===== config.mk =====
export PLATFORM = ihp-sg13g2
export DESIGN_NAME = store_write_buffer
export DESIGN_NICKNAME = d
export VERILOG_FILES = /design/src/rtl/store_write_buffer.sv
export SDC_FILE = /design/constraint.sdc
export NUM_CORES = 1
export LEC_CHECK = 0
export BUFFER_PORTS_ARGS = -buffer_cell sg13g2_buf_1
export CORE_ASPECT_RATIO = 0.8
export CORE_MARGIN = 35
export CORE_UTILIZATION = 48
export DETAILED_ROUTE_END_ITERATION = 6
export GPL_TIMING_DRIVEN = 0
export PLACE_DENSITY = 0.75
export SLEW_MARGIN = 20
export SYNTH_ARGS = -nofsm -noshare
export SYNTH_HDL_FRONTEND = slang
export SYNTH_SLANG_ARGS = --single-unit

===== constraint.sdc =====
create_clock -name clk -period 3.48 [get_ports clk]
set_input_delay 0.522 -clock clk [delete_from_list [all_inputs] [get_ports clk]]
set_output_delay 0.522 -clock clk [all_outputs]
set_load 0.005 [all_outputs]

===== src/rtl/store_write_buffer.sv =====
// Store-side MEM-stage buffer: packs sb/sh/sw data onto byte lanes, flags misaligned stores,
// and queues packed writes in a small FIFO drained to data memory over a req/ack handshake.
module store_write_buffer #(
  parameter int DEPTH = 2,
  parameter int PTR_W = 1
) (
  input  logic        clk,
  input  logic        reset,
  input  logic        st_valid,
  output logic        st_ready,
  input  logic [1:0]  st_mode,
  input  logic [31:0] st_addr,
  input  logic [31:0] st_data,
  output logic        st_misalign,
  output logic        mem_req,
  output logic [31:0] mem_addr,
  output logic [31:0] mem_wdata,
  output logic [3:0]  mem_be,
  input  logic        mem_ack,
  output logic        buf_empty
);

  localparam logic [PTR_W:0] FULL = (PTR_W + 1)'(DEPTH);

  logic [31:0]      addr_q  [DEPTH];
  logic [31:0]      addr_d  [DEPTH];
  logic [31:0]      wdata_q [DEPTH];
  logic [31:0]      wdata_d [DEPTH];
  logic [3:0]       be_q    [DEPTH];
  logic [3:0]       be_d    [DEPTH];
  logic [PTR_W-1:0] wr_ptr_q, wr_ptr_d;
  logic [PTR_W-1:0] rd_ptr_q, rd_ptr_d;
  logic [PTR_W:0]   cnt_q, cnt_d;
  logic             misalign_q, misalign_d;

  logic        mis, fire, push, pop;
  logic [31:0] pk_addr, pk_wdata;
  logic [3:0]  pk_be;

  assign st_ready    = (cnt_q != FULL);
  assign mem_req     = (cnt_q != '0);
  assign buf_empty   = (cnt_q == '0);
  assign st_misalign = misalign_q;
  assign mem_addr    = addr_q[rd_ptr_q];
  assign mem_wdata   = wdata_q[rd_ptr_q];
  assign mem_be      = be_q[rd_ptr_q];

  always_comb begin
    mis  = ((st_mode == 2'b10) && st_addr[0]) ||
           ((st_mode == 2'b11) && (st_addr[1:0] != 2'b00));
    fire = st_valid && st_ready && (st_mode != 2'b00);
    push = fire && !mis;
    pop  = mem_req && mem_ack;

    pk_addr  = {st_addr[31:2], 2'b00};
    pk_wdata = st_data;
    pk_be    = 4'b1111;
    case (st_mode)
      2'b01: begin
        pk_wdata = {4{st_data[7:0]}};
        pk_be    = 4'b0001 << st_addr[1:0];
      end
      2'b10: begin
        pk_wdata = {2{st_data[15:0]}};
        pk_be    = st_addr[1] ? 4'b1100 : 4'b0011;
      end
      default: ;
    endcase

    addr_d  = addr_q;
    wdata_d = wdata_q;
    be_d    = be_q;
    if (push) begin
      addr_d[wr_ptr_q]  = pk_addr;
      wdata_d[wr_ptr_q] = pk_wdata;
      be_d[wr_ptr_q]    = pk_be;
    end

    // Pointers are PTR_W wide, so the increment wraps modulo DEPTH.
    wr_ptr_d = push ? wr_ptr_q + 1'b1 : wr_ptr_q;
    rd_ptr_d = pop  ? rd_ptr_q + 1'b1 : rd_ptr_q;

    cnt_d = cnt_q;
    if (push && !pop)
      cnt_d = cnt_q + 1'b1;
    else if (pop && !push)
      cnt_d = cnt_q - 1'b1;

    misalign_d = fire && mis;
  end

  always_ff @(posedge clk or posedge reset) begin
    if (reset) begin
      for (int i = 0; i < DEPTH; i++) begin
        addr_q[i]  <= '0;
        wdata_q[i] <= '0;
        be_q[i]    <= '0;
      end
      wr_ptr_q   <= '0;
      rd_ptr_q   <= '0;
      cnt_q      <= '0;
      misalign_q <= 1'b0;
    end else begin
      addr_q     <= addr_d;
      wdata_q    <= wdata_d;
      be_q       <= be_d;
      wr_ptr_q   <= wr_ptr_d;
      rd_ptr_q   <= rd_ptr_d;
      cnt_q      <= cnt_d;
      misalign_q <= misalign_d;
    end
  end

endmodule

===== ihp-sg13g2_excerpts/config.mk =====
# Some lines of ihp-sg13g2/config.mk
# A value set with ?= is a default, which the design's own settings replace.
export DONT_USE_CELLS += \
sg13g2_lgcp_1 \
sg13g2_sighold \
sg13g2_slgcp_1 \
sg13g2_dfrbp_2
export IO_PLACER_V ?= Metal2
export IO_PLACER_H ?= Metal3
export CORE_MARGIN ?= 17.5
export PLACE_DENSITY ?= 0.65
export MIN_ROUTING_LAYER    ?= Metal2
export MAX_ROUTING_LAYER    ?= Metal5

===== ihp-sg13g2_excerpts/tech.lef =====
# Some lines of ihp-sg13g2/lef/sg13g2_tech.lef
LAYER Metal1
  TYPE ROUTING ;
  DIRECTION HORIZONTAL ;
  PITCH 0.42 ;
  WIDTH 0.16 ;
END Metal1
LAYER Metal2
  TYPE ROUTING ;
  DIRECTION VERTICAL ;
  PITCH 0.48 ;
  WIDTH 0.20 ;
END Metal2
LAYER Metal3
  TYPE ROUTING ;
  DIRECTION HORIZONTAL ;
  PITCH 0.42 ;
  WIDTH 0.20 ;
END Metal3
LAYER Metal4
  TYPE ROUTING ;
  DIRECTION VERTICAL ;
  PITCH 0.48 ;
  WIDTH 0.20 ;
END Metal4
LAYER Metal5
  TYPE ROUTING ;
  DIRECTION HORIZONTAL ;
  PITCH 0.42 ;
  WIDTH 0.20 ;
END Metal5
# Some lines of ihp-sg13g2/lef/sg13g2_stdcell.lef
SITE CoreSite
  CLASS CORE ;
  SIZE 0.48 BY 3.78 ;
END CoreSite

===== ihp-sg13g2_excerpts/setRC.tcl =====
# Some lines of ihp-sg13g2/setRC.tcl
# Resistance in kohm and capacitance in pF, per um of wire. Final timing uses extracted values instead.
set_layer_rc -layer Metal2 -resistance 2.53519E-03 -capacitance 1.69121E-04
set_layer_rc -layer Metal3 -resistance 1.54329E-03 -capacitance 1.82832E-04
set_layer_rc -layer Metal4 -resistance 6.31424E-04 -capacitance 1.66454E-04
set_layer_rc -layer Metal5 -resistance 6.84051E-04 -capacitance 8.57431E-05
set_wire_rc -signal -resistance 2.07259E-03 -capacitance 1.73072E-04
set_wire_rc -clock -resistance 2.48603E-03 -capacitance 1.44812E-04

===== ihp-sg13g2_excerpts/cells.lib =====
/* An excerpt, not the whole library; the values are those that the flow read. It holds, for a
   selection of cell families, the type with the most total area after synthesis of run 1. Some
   cells of the worst setup path after layout of run 1 are included. Some of that path's arcs have
   their delay table, in full. Where several tables fit an arc's edges, the slowest sets its delay;
   tables that set no delay on this path are left out. Everything else is left out. */
/* ihp-sg13g2/lib/sg13g2_stdcell_typ_1p20V_25C.lib */
library (sg13g2_stdcell_typ_1p20V_25C) {
  delay_model : table_lookup;
  capacitive_load_unit (1,pf);
  leakage_power_unit : "1pW";
  time_unit : "1ns";
  voltage_unit : "1V";
  input_threshold_pct_fall : 50;
  input_threshold_pct_rise : 50;
  nom_temperature : 25;
  nom_voltage : 1.2;
  output_threshold_pct_fall : 50;
  output_threshold_pct_rise : 50;
  slew_lower_threshold_pct_fall : 20;
  slew_lower_threshold_pct_rise : 20;
  slew_upper_threshold_pct_fall : 80;
  slew_upper_threshold_pct_rise : 80;
  operating_conditions (sg13g2_stdcell_typ_1p20V_25C) {
    process : 1;
    temperature : 25;
    voltage : 1.2;
  }
  lu_table_template (TIMING_DELAY_7x7ds1) {
    variable_1 : input_net_transition;
    variable_2 : total_output_net_capacitance;
  }
  cell (sg13g2_a21oi_1) {
    area : 9.072;
    cell_leakage_power : 114.477;
    pin (Y) {
      direction : "output";
      function : "!((A1*A2)+B1)";
      max_capacitance : 0.3;
    }
    pin (A1) {
      direction : "input";
      capacitance : 0.00301392;
      rise_capacitance : 0.00298592;
      fall_capacitance : 0.00304192;
    }
    pin (A2) {
      direction : "input";
      capacitance : 0.00304949;
      rise_capacitance : 0.00309582;
      fall_capacitance : 0.00300316;
    }
    pin (B1) {
      direction : "input";
      capacitance : 0.00287829;
      rise_capacitance : 0.0029488;
      fall_capacitance : 0.00280779;
    }
  }
  cell (sg13g2_buf_1) {
    area : 7.2576;
    pin (X) {
      direction : "output";
      function : "A";
      max_capacitance : 0.3;
      timing () {
        related_pin : "A";
        timing_sense : positive_unate;
        timing_type : combinational;
        cell_rise (TIMING_DELAY_7x7ds1) {
          index_1 ("0.0186, 0.0966, 0.174, 0.3294, 0.6408, 1.263, 2.5074");
          index_2 ("0.001, 0.0234, 0.039, 0.0648, 0.108, 0.18, 0.3");
          values ( \
            "0.0497009, 0.115315, 0.158891, 0.230819, 0.350969, 0.551218, 0.884669", \
            "0.0829743, 0.149228, 0.192875, 0.26469, 0.385024, 0.585176, 0.91895", \
            "0.103788, 0.170779, 0.214343, 0.286279, 0.406452, 0.606907, 0.940268", \
            "0.132908, 0.202704, 0.246186, 0.317797, 0.437829, 0.63809, 0.971759", \
            "0.172056, 0.249008, 0.292117, 0.363637, 0.483223, 0.683356, 1.01661", \
            "0.224761, 0.315172, 0.358203, 0.429152, 0.5489, 0.747993, 1.08054", \
            "0.295565, 0.406667, 0.45348, 0.525325, 0.64542, 0.845755, 1.1786" \
          );
        }
      }
    }
    pin (A) {
      direction : "input";
      capacitance : 0.00226339;
      rise_capacitance : 0.00229273;
      fall_capacitance : 0.00223405;
    }
  }
  cell (sg13g2_buf_16) {
    area : 45.36;
    cell_leakage_power : 1385.39;
    pin (X) {
      direction : "output";
      function : "A";
      max_capacitance : 4.8;
    }
    pin (A) {
      direction : "input";
      capacitance : 0.0170499;
      rise_capacitance : 0.0173358;
      fall_capacitance : 0.016764;
    }
  }
  cell (sg13g2_dfrbpq_1) {
    area : 48.9888;
    cell_leakage_power : 510.516;
    pin (Q) {
      direction : "output";
      function : "IQ";
      max_capacitance : 0.3;
      timing () {
        related_pin : "CLK";
        timing_sense : non_unate;
        timing_type : rising_edge;
        cell_rise (TIMING_DELAY_7x7ds1) {
          index_1 ("0.0186, 0.0966, 0.174, 0.3294, 0.6408, 1.263, 2.5074");
          index_2 ("0.001, 0.0234, 0.039, 0.0648, 0.108, 0.18, 0.3");
          values ( \
            "0.156312, 0.221556, 0.264872, 0.336742, 0.456284, 0.655461, 0.98727", \
            "0.193883, 0.259702, 0.303134, 0.374646, 0.494267, 0.693571, 1.02603", \
            "0.219552, 0.28525, 0.328671, 0.400172, 0.519756, 0.718981, 1.05283", \
            "0.258003, 0.323679, 0.367198, 0.438686, 0.558207, 0.75734, 1.0894", \
            "0.313349, 0.378983, 0.422406, 0.494019, 0.613563, 0.812697, 1.14462", \
            "0.389671, 0.455303, 0.498808, 0.570266, 0.689911, 0.889149, 1.22102", \
            "0.492522, 0.55849, 0.601935, 0.673454, 0.793027, 0.992345, 1.32417" \
          );
        }
      }
    }
    pin (CLK) {
      direction : "input";
      capacitance : 0.00276968;
      rise_capacitance : 0.00296935;
      fall_capacitance : 0.00253673;
    }
    pin (D) {
      direction : "input";
      capacitance : 0.00141962;
      rise_capacitance : 0.00140953;
      fall_capacitance : 0.00142972;
    }
    pin (RESET_B) {
      direction : "input";
      capacitance : 0.00508666;
      rise_capacitance : 0.00509659;
      fall_capacitance : 0.00507838;
    }
    ff (IQ,IQN) {
      clear : "RESET_B'";
      clocked_on : "CLK";
      next_state : "D";
    }
  }
  cell (sg13g2_mux2_1) {
    area : 18.144;
    cell_leakage_power : 246.339;
    pin (X) {
      direction : "output";
      function : "(!S*A0)+(S*A1)";
      max_capacitance : 0.3;
      timing () {
        related_pin : "S";
        timing_sense : negative_unate;
        timing_type : combinational;
        when : "(A0 * !A1)";
        cell_fall (TIMING_DELAY_7x7ds1) {
          index_1 ("0.0186, 0.0966, 0.174, 0.3294, 0.6408, 1.263, 2.5074");
          index_2 ("0.001, 0.0234, 0.039, 0.0648, 0.108, 0.18, 0.3");
          values ( \
            "0.138607, 0.204684, 0.240811, 0.299048, 0.395457, 0.555442, 0.821987", \
            "0.171992, 0.237997, 0.274246, 0.332492, 0.428918, 0.58914, 0.855724", \
            "0.193266, 0.259153, 0.295551, 0.353757, 0.450214, 0.610351, 0.876965", \
            "0.223782, 0.289763, 0.326061, 0.384371, 0.480781, 0.640974, 0.90745", \
            "0.268417, 0.334422, 0.370815, 0.429111, 0.525507, 0.685743, 0.952196", \
            "0.330238, 0.396961, 0.433315, 0.491585, 0.588106, 0.748273, 1.01484", \
            "0.412935, 0.481315, 0.517845, 0.576458, 0.672935, 0.833431, 1.0999" \
          );
        }
      }
    }
    pin (A0) {
      direction : "input";
      capacitance : 0.00278055;
      rise_capacitance : 0.00282301;
      fall_capacitance : 0.00273808;
    }
    pin (A1) {
      direction : "input";
      capacitance : 0.00288461;
      rise_capacitance : 0.0029269;
      fall_capacitance : 0.00284232;
    }
    pin (S) {
      direction : "input";
      capacitance : 0.00505031;
      rise_capacitance : 0.00509659;
      fall_capacitance : 0.00500403;
    }
  }
  cell (sg13g2_nand2b_1) {
    area : 9.072;
    cell_leakage_power : 128.618;
    pin (Y) {
      direction : "output";
      function : "!(!A_N*B)";
      max_capacitance : 0.3;
    }
    pin (A_N) {
      direction : "input";
      capacitance : 0.00224218;
      rise_capacitance : 0.0022721;
      fall_capacitance : 0.00221226;
    }
    pin (B) {
      direction : "input";
      capacitance : 0.00302537;
      rise_capacitance : 0.00314371;
      fall_capacitance : 0.00290704;
    }
  }
}

-- Use of the excerpt's cells after synthesis of run 1
- instances and area (cell type ; count ; area of all instances (um2)):
    dfrbpq_1 ; 137 ; 6711.5
    mux2_1 ; 222 ; 4028.0
    buf_16 ; 6 ; 272.2
    nand2b_1 ; 14 ; 127.0
    buf_1 ; 17 ; 123.4
    a21oi_1 ; 12 ; 108.9
    other types (21) ; 64 ; 680.3
    total ; 472 ; 12051.2

-- Cell delays on the worst setup path of the routed design of run 1
With extracted wires. A load is pins plus wire; the timer also models wire resistance, so a delay can differ from the table's value at that load.
- kind: reg-to-output
- launch clock arrival: 0.3662 ns
- arcs (cell type ; pins ; edge in and out ; wire delay to the input (ns) ; slew at the input (ns) ; fanout ; load (pF) ; cell delay (ns)):
    dfrbpq_1 ; CLK -> Q ; rise -> rise ; 0.0000 ; 0.0247 ; 1 ; 0.0029 ; 0.1647
    buf_1 ; A -> X ; rise -> rise ; 0.0000 ; 0.0239 ; 4 ; 0.0177 ; 0.1008
    buf_1 ; A -> X ; rise -> rise ; 0.0002 ; 0.0797 ; 3 ; 0.0227 ; 0.1398
    buf_1 ; A -> X ; rise -> rise ; 0.0003 ; 0.0997 ; 8 ; 0.0566 ; 0.2416
    buf_1 ; A -> X ; rise -> rise ; 0.0014 ; 0.2350 ; 3 ; 0.0472 ; 0.2492
    buf_1 ; A -> X ; rise -> rise ; 0.0007 ; 0.1978 ; 8 ; 0.0837 ; 0.3428
    mux2_1 ; S -> X ; rise -> fall ; 0.0017 ; 0.3438 ; 1 ; 0.0064 ; 0.2418
    buf_1 ; A -> X ; fall -> fall ; 0.0001 ; 0.0439 ; 1 ; 0.0139 ; 0.0953
- arrival time: 1.9469 ns
- required time: 2.9580 ns
- path slack: 1.0111 ns

==> results of run 1 <==
## cell families (layout without fill, tap and decap cells)
kind of cell / after synthesis / after routing
mux: 222 / 222
flops: 137 / 137
simple gates: 43 / 43
buf+inv: 41 / 285
compound gates: 27 / 27
other cells: 1 / 2
xor+xnor: 1 / 1
## worst register-to-register path: stages, from the launching register on
cell and delay (ns):
dfrbpq_1 0.17, buf_2 0.10, nand2b_1 0.13, nand2_1 0.08, or3_1 0.09, buf_2 0.11, buf_8 0.09, buf_1 0.26
buf_8 0.16, buf_1 0.28, mux2_1 0.24
## worst max path at each step
stage / startpoint / end / cells past startpoint
floorplan: reset / addr_q[10]$_DFFE_PP0P_ / 1
global placement: reset / wdata_q[42]$_DFFE_PP0P_ / 2
detailed placement: st_mode[0] / wdata_q[4]$_DFFE_PP0P_ / 12
CTS: rd_ptr_q$_DFFE_PP0P_ / mem_addr[30] / 7
global route: rd_ptr_q$_DFFE_PP0P_ / mem_addr[27] / 7
finish: rd_ptr_q$_DFFE_PP0P_ / mem_addr[30] / 7
## cell type report
| type | instances | area (sq um) | area share (%) |
|---|---|---|---|
| Buffer | 38 | 626 | 4.18 |
| Clock buffer | 49 | 1500 | 10.1 |
| Tie cell | 2 | 14.5 | 0.0970 |
| Clock inverter | 9 | 49.0 | 0.327 |
| Timing Repair Buffer | 186 | 1350 | 9.02 |
| Inverter | 3 | 16.3 | 0.109 |
| Multi-Input combinational cell | 293 | 4690 | 31.3 |
| Sequential cell | 137 | 6710 | 44.9 |
## synthesized netlist by cell type (3+ instances only)
| library cell | n |
|---|---|
| nand3_1 | 4 |
| nand2_1 | 3 |
| buf_2 | 6 |
| buf_4 | 4 |
| mux2_1 | 222 |
| dfrbpq_1 | 137 |
| buf_1 | 17 |
| nor2_1 | 11 |
| o21ai_1 | 10 |
| buf_16 | 6 |
| buf_8 | 5 |
| a21oi_1 | 12 |
| inv_1 | 3 |
| nand2b_1 | 14 |
## through the flow
step	cell area [sq um]	cells	utilization [%]	total power [mW]	worst slack (ns)
floorplan	12100	473	-	4.59	0.411
global placement	13000	608	54.2	5.25	-0.341
detailed placement	13400	659	55.8	5.35	0.968
CTS	15000	717	62.2	7.33	0.934
global route	15000	717	62.2	7.58	0.789
finish	15000	717	62.2	7.25	1.01
## power groups by stage
stage          sequential, mW  clock (mW)  combinational, mW
5_1_grt                  3.50        2.04               2.04
3_3_place_gp             3.44           0               1.81
6_report                 3.45        1.95               1.85
2_1_floorplan            3.38           0               1.21
4_1_cts                  3.45        1.96               1.92
3_5_place_dp             3.46           0               1.89
## flip-flops by register name, indices dropped and copies added, names as in the netlist
| name | count |
|---|---|
| be_q | 8 |
| cnt_q | 2 |
| addr_q | 60 |
| st_misalign | 1 |
| rd_ptr_q | 1 |
| wr_ptr_q | 1 |
| wdata_q | 64 |
## routing by layer
layer,track usage [%],part of all wire [%],vias to the layer above
Metal1,-,-,2284
Metal2,17.1,52,2152
Metal3,11.9,45,92
Metal4,0.244,2.9,0
Metal5,0,0,-
==> out/qor.yml, run 1 <==
status: "finished, violations left"
violations: "fanout limit"
irDropWorstVdd_v: 0.00497
yosysWarningCount: 1
critPathLaunchType: "flip-flop"
p_sw_mw: 1.60
setup_tns_ns: 0
power.share.clock_pct: 26.9
critPathBufInv: 6
drv_fanout: 1
route.vias.total: 4528
drt-pass1-iter-count: 4
pwr-share-seq_pct: 47.5
cts_tree: "done"
layout-area-overhead-vs-synth_pct: 24.1
finClkSkew_ns: 0.00432
place_congestion: 0.522
cts_setup_buffers: 0
fmax_mhz: 405
metal3_wirelength_mm: 12.8
tapCellCount: 0
wl_metal2_mm: 14.9
cts_hold_buf: 0
power_density_mw_per_mm2: 485
end_kind: "output port"
timing.max_slew.rel_slack_pct: 84.4
hold_ws_ns: 0.311
setup.worst_path.class: "reg2out"
synth.top_cell.area_share_pct: 55.7
cts_made_buffers: 49
wl_metal4_um: 820
period_needed_ns: 2.47
cts_num_sinks: 137
grt_pass1_wl_mm: 41.6
htreeDepth: 5
drive_gt1_share_pct: 10.2
p_leak_nw: 700
maxSlewViolCount: 0
clk_pin_slew_ns: 0.02
drt-total-wl_mm: 28.5
holdPathEnd: "wr_ptr_q$_DFFE_PP0P_"
synth_xor_area_share_pct: 0.120
dp_hpwl_mm: 22.7
ys_seq_area_share_pct: 55.7
synth_largest_area_cell: "dfrbpq_1"
synthMuxAreaShare_pct: 33.4
cp.arrival_ns: 1.95
rsz0062_at_grt: "false"
cts_resized: 0
finalCritPeriodShare_pct: 70.9
grt_pass1_vias: 5096
portBuffers: 135
drtAntennaViolNets: 0
cts_root_buffer: "buf_8"
min_from: "wr_ptr_q$_DFFE_PP0P_"
grt_overflow: 0
synth_seq_cells: 137
layout.cells.most_common: "mux2_1"
path_cells: "buf_1 -> buf_1 -> buf_1 -> buf_1 -> buf_1 -> mux2_1 -> buf_1"
synthFlopType: "dfrbpq_1"
n_antenna_cell: 0
crit_required_ns: 2.96
r2r_start: "cnt_q[1]$_DFFE_PP0P_"
hold_viol_final: 0
min_delay_path_depth: 2
switching_share_pct: 22.0
finalSetupViolations: 0
wire_per_inst_um: 39.8
synth_area_leaders: "dfrbpq_1, mux2_1, buf_16, nand2b_1, buf_1"
antenna_found_initial: 0
synth_comb_area_leader: "multiplexers"
die_area_sq_mm: 0.0523
grt.total_usage_pct: 7.18
most-common-layout-cells: "mux2_1, buf_1, dfrbpq_1"
core_area_sq_mm: 0.0240
fp.dieH_um: 212
cpPeakStageDelay_ns: 0.34
clock_path_buffers: 3
maxCapViolations: 0
pin_count: 142
critPathSlowestCell: "buf_1"
worst_pin_slew_ns: 0.392
fillCellCount: 1129
rrSetupSlack_ns: 1.66
synthSimpleGateAreaFrac_pct: 3.19
dr.first_iter.drc_count: 218
grt_max_degree: 17
r2r_end: "be_q[6]$_DFFE_PP0P_"
cp_top_family: "buffers and inverters"
row_count: 36
crit_fanout: 8
ys_types: 27
avgSynthCellArea_sq_um: 25.5
initial_core_util_pct: 50.1
viasPerCell: 6.32
dieWidth_um: 247
syn_area_sq_mm: 0.0121
drc: 0
worst_path_most_repeated_cell: "buf_1"
clk_latency_ns: 0.37
combPwrFrac_pct: 25.5
reg2reg_depth: 10
finish.net_count: 780
worstHoldPathType: "reg2reg"
synth_compound_area_share_pct: 2.18
intPower_mw: 5.65
synthCells: 472
Note: power is estimated with default switching activity, not from simulation.
==> inputs of run 2 (changes only) <==
- clock period: 3.48 -> 2.4 ns (I/O delays scaled with it)
==> out/qor.yml, run 2 (synthesis gave the netlist of run 1 again) <==
cts_made_buffers: 49  # unchanged
wl_metal4_um: 750  # -8.5%
use_metal4_pct: 0.415  # +0.17 points
n_antenna_cell: 0  # unchanged
most-common-layout-cells: "mux2_1, buf_1, dfrbpq_1"
violations: "fanout limit"
grt_pass1_wl_mm: 41.0  # -1.5%
p_leak_nw: 700  # about the same
drv_fanout: 1  # unchanged
finalNonFillerCells: 716  # -0.14%
dp_cells: 658  # -0.15%
dieWidth_um: 247  # unchanged
clk_latency_ns: 0.37  # about the same
top_register: "wdata_q"
worstHoldPathType: "in2reg"
grt_pass1_vias: 5070  # -0.51%
maxSlewViolCount: 0  # unchanged
power_density_mw_per_mm2: 702  # +45%
dp_hpwl_mm: 22.4  # -1.4%
critPathLaunchType: "flip-flop"
row_count: 36  # unchanged
viasPerCell: 6.30  # -0.24%
antenna_found_initial: 0  # unchanged
maxCapViolations: 0  # unchanged
crit_fanout: 8  # unchanged
finalSetupViolations: 0  # unchanged
grt.total_usage_pct: 7.07  # -0.11 points
layout.cells.most_common: "mux2_1"
metal3_usage_pct: 11.8  # -0.097 points
dr.first_iter.drc_count: 269  # +23%
drtAntennaViolNets: 0  # unchanged
top_regs: "wdata_q (64), addr_q (60), be_q (8)"
timing.max_slew.rel_slack_pct: 81.0  # -3.4 points
wire_per_inst_um: 39.5  # -0.72%
rsz0062_at_grt: "false"
cp.arrival_ns: 1.86  # -0.09 ns
route.vias.total: 4511  # -0.38%
grt_max_degree: 17  # unchanged
layout-area-overhead-vs-synth_pct: 24.1  # about the same
fp.dieH_um: 212  # unchanged
multi_input_area_sq_mm: 0.00469  # unchanged
pin_count: 142  # unchanged
cts_setup_buffers: 0  # unchanged
critPathSlowestCell: "buf_1"
end_kind: "output port"
place_congestion: 0.522  # about the same
die_area_sq_mm: 0.0523  # unchanged
drive_gt1_share_pct: 10.5  # +0.29 points
worst_path_most_repeated_cell: "buf_1"
drt-total-wl_mm: 28.3  # -0.86%
hold_viol_final: 0  # unchanged
clk_pin_slew_ns: 0.03  # about the same
metal3_wirelength_mm: 12.7  # -0.76%
drc: 0  # unchanged
clock_path_buffers: 3  # unchanged
grt_overflow: 0  # unchanged
status: "finished, violations left"
largest_reg_flops: 64  # unchanged
irDropWorstVdd_v: 0.00552  # +11%
period_needed_ns: 2.22
use_metal2_pct: 16.6  # -0.53 points
finalCritPeriodShare_pct: 92.6
finish.net_count: 779  # -0.13%
setup.worst_path.class: "reg2out"
portBuffers: 135  # unchanged
drt-pass1-iter-count: 4  # unchanged
layout.area.seq_sq_mm: 0.00671  # unchanged
cts_tree: "done"
final_util_pct: 62.2  # about the same
path_cells: "buf_1 -> buf_1 -> buf_1 -> buf_1 -> buf_2 -> mux2_1 -> buf_1"
cts_num_sinks: 137  # unchanged
wl_metal2_mm: 14.8  # -0.56%
fillCellCount: 1130  # +0.089%
crit_required_ns: 2.04  # -0.92 ns
fmax_mhz: 450
initial_core_util_pct: 50.1  # unchanged
grt.busiest_layer: "Metal2"
cpPeakStageDelay_ns: 0.27  # -0.07 ns
core_area_sq_mm: 0.0240  # unchanged
finClkSkew_ns: 0.0113  # +0.00700 ns
htreeDepth: 5  # unchanged
cts_root_buffer: "buf_8"
worst_pin_slew_ns: 0.476  # +0.0845 ns
tapCellCount: 0  # unchanged
run 2: cell count changes in the layout (fill, tap and decap cells not counted), sizes merged:
cell | before | now
buf | 273 | 272
run 2: through the flow:
| step | setup TNS [ns] | hold WS, ns | power, mW | setup slack, ns | cell area (sq um) |
|---|---|---|---|---|---|
| 2_1_floorplan | 0 | 0.283 | 6.64 | 0.636 | 12100 |
| 3_3_place_gp | 0 | 0.303 | 7.60 | 0.163 | 13000 |
| 3_5_place_dp | -0.119 | 0.310 | 7.75 | -0.0194 | 13400 |
| 4_1_cts | 0 | 0.167 | 10.6 | 0.0421 | 15000 |
| 5_1_grt | 0 | 0.159 | 11.0 | 0.0616 | 15000 |
| 6_report | 0 | 0.192 | 10.5 | 0.178 | 15000 |
run 2: worst paths after layout:
| path | from | end | slack (ns) | cells after the start |
|---|---|---|---|---|
| max | rd_ptr_q$_DFFE_PP0P_ | mem_wdata[4] | 0.18 | 7 |
| min | st_addr[28] | addr_q[60]$_DFFE_PP0P_ | 0.19 | 2 |
| max reg2reg | cnt_q[1]$_DFFE_PP0P_ | wdata_q[5]$_DFFE_PP0P_ | 0.48 | 9 |
| min reg2reg | wdata_q[36]$_DFFE_PP0P_ | wdata_q[36]$_DFFE_PP0P_ | 0.31 | 1 |
| max in group asynchronous | reset | wdata_q[47]$_DFFE_PP0P_ | 1.20 | 6 |
| min in group asynchronous | reset | rd_ptr_q$_DFFE_PP0P_ | 0.51 | 4 |
run 2: cell type report:
class / instances / share of cell area, %
buffer: 38 / 4.18
inverter: 3 / 0.121
timing repair buffer: 185 / 8.99
sequential: 137 / 44.9
clock inverter: 9 / 0.328
tie: 2 / 0.0970
multi-input combinational: 293 / 31.4
clock buffer: 49 / 10.1
run 2: per-layer routing:
metal   part of all wire, %  vias to the layer above
Metal5                0.021                        -
Metal4                  2.6                        2
Metal3                   45                       94
Metal2                   52                     2133
Metal1                    -                     2282
run 2: power breakdown:
group / switching [mW] / internal, mW / total, mW
registers: 0.380 / 4.62 / 5.00
clock network: 0.840 / 1.98 / 2.82
logic: 1.09 / 1.59 / 2.68
total: 2.31 / 8.20 / 10.5
run 2: worst max-delay path, delay by kind of cell (launching register included):
family / cells / cell delay (ns)
flops: 1 / 0.16
mux: 1 / 0.21
buf+inv: 6 / 1.12
run 2: timing repair:
item | 4_1_cts | 5_1_grt
resized for setup | 0 | 1
endpoints found under the setup margin | 0 | 8
hold endpoints to repair | 0 | 0
hold buffers | 0 | 0
==> inputs of run 3 (changes only) <==
- clock period: 2.4 -> 2.3 ns (I/O delays scaled with it)
==> out/qor.yml, run 3 (synthesis gave the netlist of run 1 again) <==
wl_metal2_mm: 14.8  # +0.18%
portBuffers: 135  # unchanged
path_cells: "buf_1 -> buf_1 -> buf_2 -> buf_1 -> buf_2 -> mux2_1 -> buf_1"
r2r_start: "cnt_q[1]$_DFFE_PP0P_"
critPathLaunchType: "flip-flop"
grt_max_degree: 17  # unchanged
wl_metal4_um: 752  # +0.27%
wire_per_inst_um: 39.6  # about the same
drc: 0  # unchanged
rsz0062_at_grt: "false"
finalCritPeriodShare_pct: 90.9
setup.worst_path.class: "reg2out"
min_delay_path_depth: 2  # unchanged
clk_latency_ns: 0.37  # about the same
cts_tree: "done"
final_cell_area_sq_mm: 0.0150  # about the same
layout.cells.most_common: "mux2_1"
grt_pass1_vias: 5074  # +0.079%
violations: "fanout limit"
hold_ws_ns: 0.179  # -0.0133 ns
pin_count: 142  # unchanged
dp_hpwl_mm: 22.4  # unchanged
fp.dieH_um: 212  # unchanged
place_congestion: 0.522  # unchanged
cts_made_buffers: 49  # unchanged
clock_path_buffers: 3  # unchanged
antenna_found_initial: 0  # unchanged
finalNonFillerCells: 716  # unchanged
worstHoldPathType: "in2reg"
cpPeakStageDelay_ns: 0.25  # -0.02 ns
crit_required_ns: 1.96  # -0.08 ns
finalSetupViolations: 0  # unchanged
min_from: "st_addr[28]"
drt-total-wl_mm: 28.3  # about the same
worst_pin_slew_ns: 0.476  # -0.000353 ns
hold_viol_final: 0  # unchanged
end_kind: "output port"
n_antenna_cell: 0  # unchanged
drt-pass1-iter-count: 4  # unchanged
rrSetupSlack_ns: 0.38  # -0.10 ns
reg2reg_depth: 9  # unchanged
power_density_mw_per_mm2: 733  # +4.4%
timing.max_slew.rel_slack_pct: 81.0  # about the same
clk_pin_slew_ns: 0.03  # about the same
layout-area-overhead-vs-synth_pct: 24.1  # about the same
initial_core_util_pct: 50.1  # unchanged
status: "finished, violations left"
critPathSlowestCell: "buf_2"
cts_num_sinks: 137  # unchanged
period_needed_ns: 2.09
p_leak_nw: 700  # about the same
dieWidth_um: 247  # unchanged
drive_gt1_share_pct: 10.6  # +0.14 points
crit_fanout: 8  # unchanged
drv_fanout: 1  # unchanged
setup_tns_ns: 0  # unchanged
core_area_sq_mm: 0.0240  # unchanged
dp_cells: 658  # unchanged
maxSlewViolCount: 0  # unchanged
cp.arrival_ns: 1.75  # -0.11 ns
worst_path_most_repeated_cell: "buf_1"
route.vias.total: 4510  # -0.022%
die_area_sq_mm: 0.0523  # unchanged
maxCapViolations: 0  # unchanged
cts_root_buffer: "buf_8"
row_count: 36  # unchanged
irDropWorstVdd_v: 0.00576  # +4.3%
power_mw: 11.0  # +4.4%
top_regs: "wdata_q (64), addr_q (60), be_q (8)"
largest_reg_flops: 64  # unchanged
holdPathEnd: "addr_q[60]$_DFFE_PP0P_"
drtAntennaViolNets: 0  # unchanged
top_register: "wdata_q"
r2r_end: "wdata_q[5]$_DFFE_PP0P_"
fmax_mhz: 478
tapCellCount: 0  # unchanged
metal3_wirelength_mm: 12.7  # -0.42%
htreeDepth: 5  # unchanged
grt_overflow: 0  # unchanged
finish.net_count: 779  # unchanged
most-common-layout-cells: "mux2_1, buf_1, dfrbpq_1"
grt.total_usage_pct: 7.07  # about the same
viasPerCell: 6.30  # about the same
finClkSkew_ns: 0.0106  # -0.000678 ns
place_area_sq_mm: 0.0134  # unchanged
dr.first_iter.drc_count: 279  # +3.7%
grt_pass1_wl_mm: 41.0  # unchanged
## run 3: per-stage QoR
| step | setup WS (ns) | utilization (%) |
|---|---|---|
| after floorplan | 0.551 | - |
| after global placement | 0.0777 | 54.2 |
| after detailed placement | -0.104 | 55.8 |
| after CTS | 0.0944 | 62.2 |
| after global routing | 0.0949 | 62.2 |
| final | 0.209 | 62.2 |
## run 3: area by class of cell
type	instances	area, sq um
plain buffers	38	626
repair buffers	185	1350
clock inverters	9	49.0
multi-input cells	293	4690
inverters	3	18.1
clock buffers	49	1500
fillers	1129	9080
tie cells	2	14.5
flip-flops and latches	137	6710
## run 3: timing repair
action | CTS | global route
resized for setup | 1 | 1
setup buffers | 0 | 0
pin swaps | 0 | 0
endpoints found under the setup margin | 8 | 8
hold buffers | 0 | 0
## run 3: routing by layer
metal	track usage [%]	share of wire, %	vias to the layer above
Metal1	-	-	2280
Metal3	11.8	45	89
Metal4	0.415	2.7	5
Metal5	0	0.17	-
Metal2	16.6	52	2136
## run 3: worst max path at each step
stage,startpoint,end,slack (ns),cells past startpoint
4_1_cts,rd_ptr_q$_DFFE_PP0P_,mem_wdata[3],0.09,7
2_1_floorplan,reset,addr_q[10]$_DFFE_PP0P_,0.55,1
3_5_place_dp,st_mode[0],wdata_q[5]$_DFFE_PP0P_,-0.10,12
6_report,rd_ptr_q$_DFFE_PP0P_,mem_wdata[4],0.21,7
3_3_place_gp,reset,addr_q[62]$_DFFE_PP0P_,0.08,2
5_1_grt,rd_ptr_q$_DFFE_PP0P_,mem_addr[29],0.09,7
## run 3: power by group
| group | internal [mW] | switching, mW |
|---|---|---|
| logic | 1.66 | 1.14 |
| clock network | 2.07 | 0.876 |
| registers | 4.82 | 0.398 |
| total | 8.56 | 2.41 |
## run 3: worst max-delay path, delay by kind of cell (launching register included)
family,cells,cell delay [ns]
DFF,1,0.16
muxes,1,0.21
buffers and inverters,6,1.01
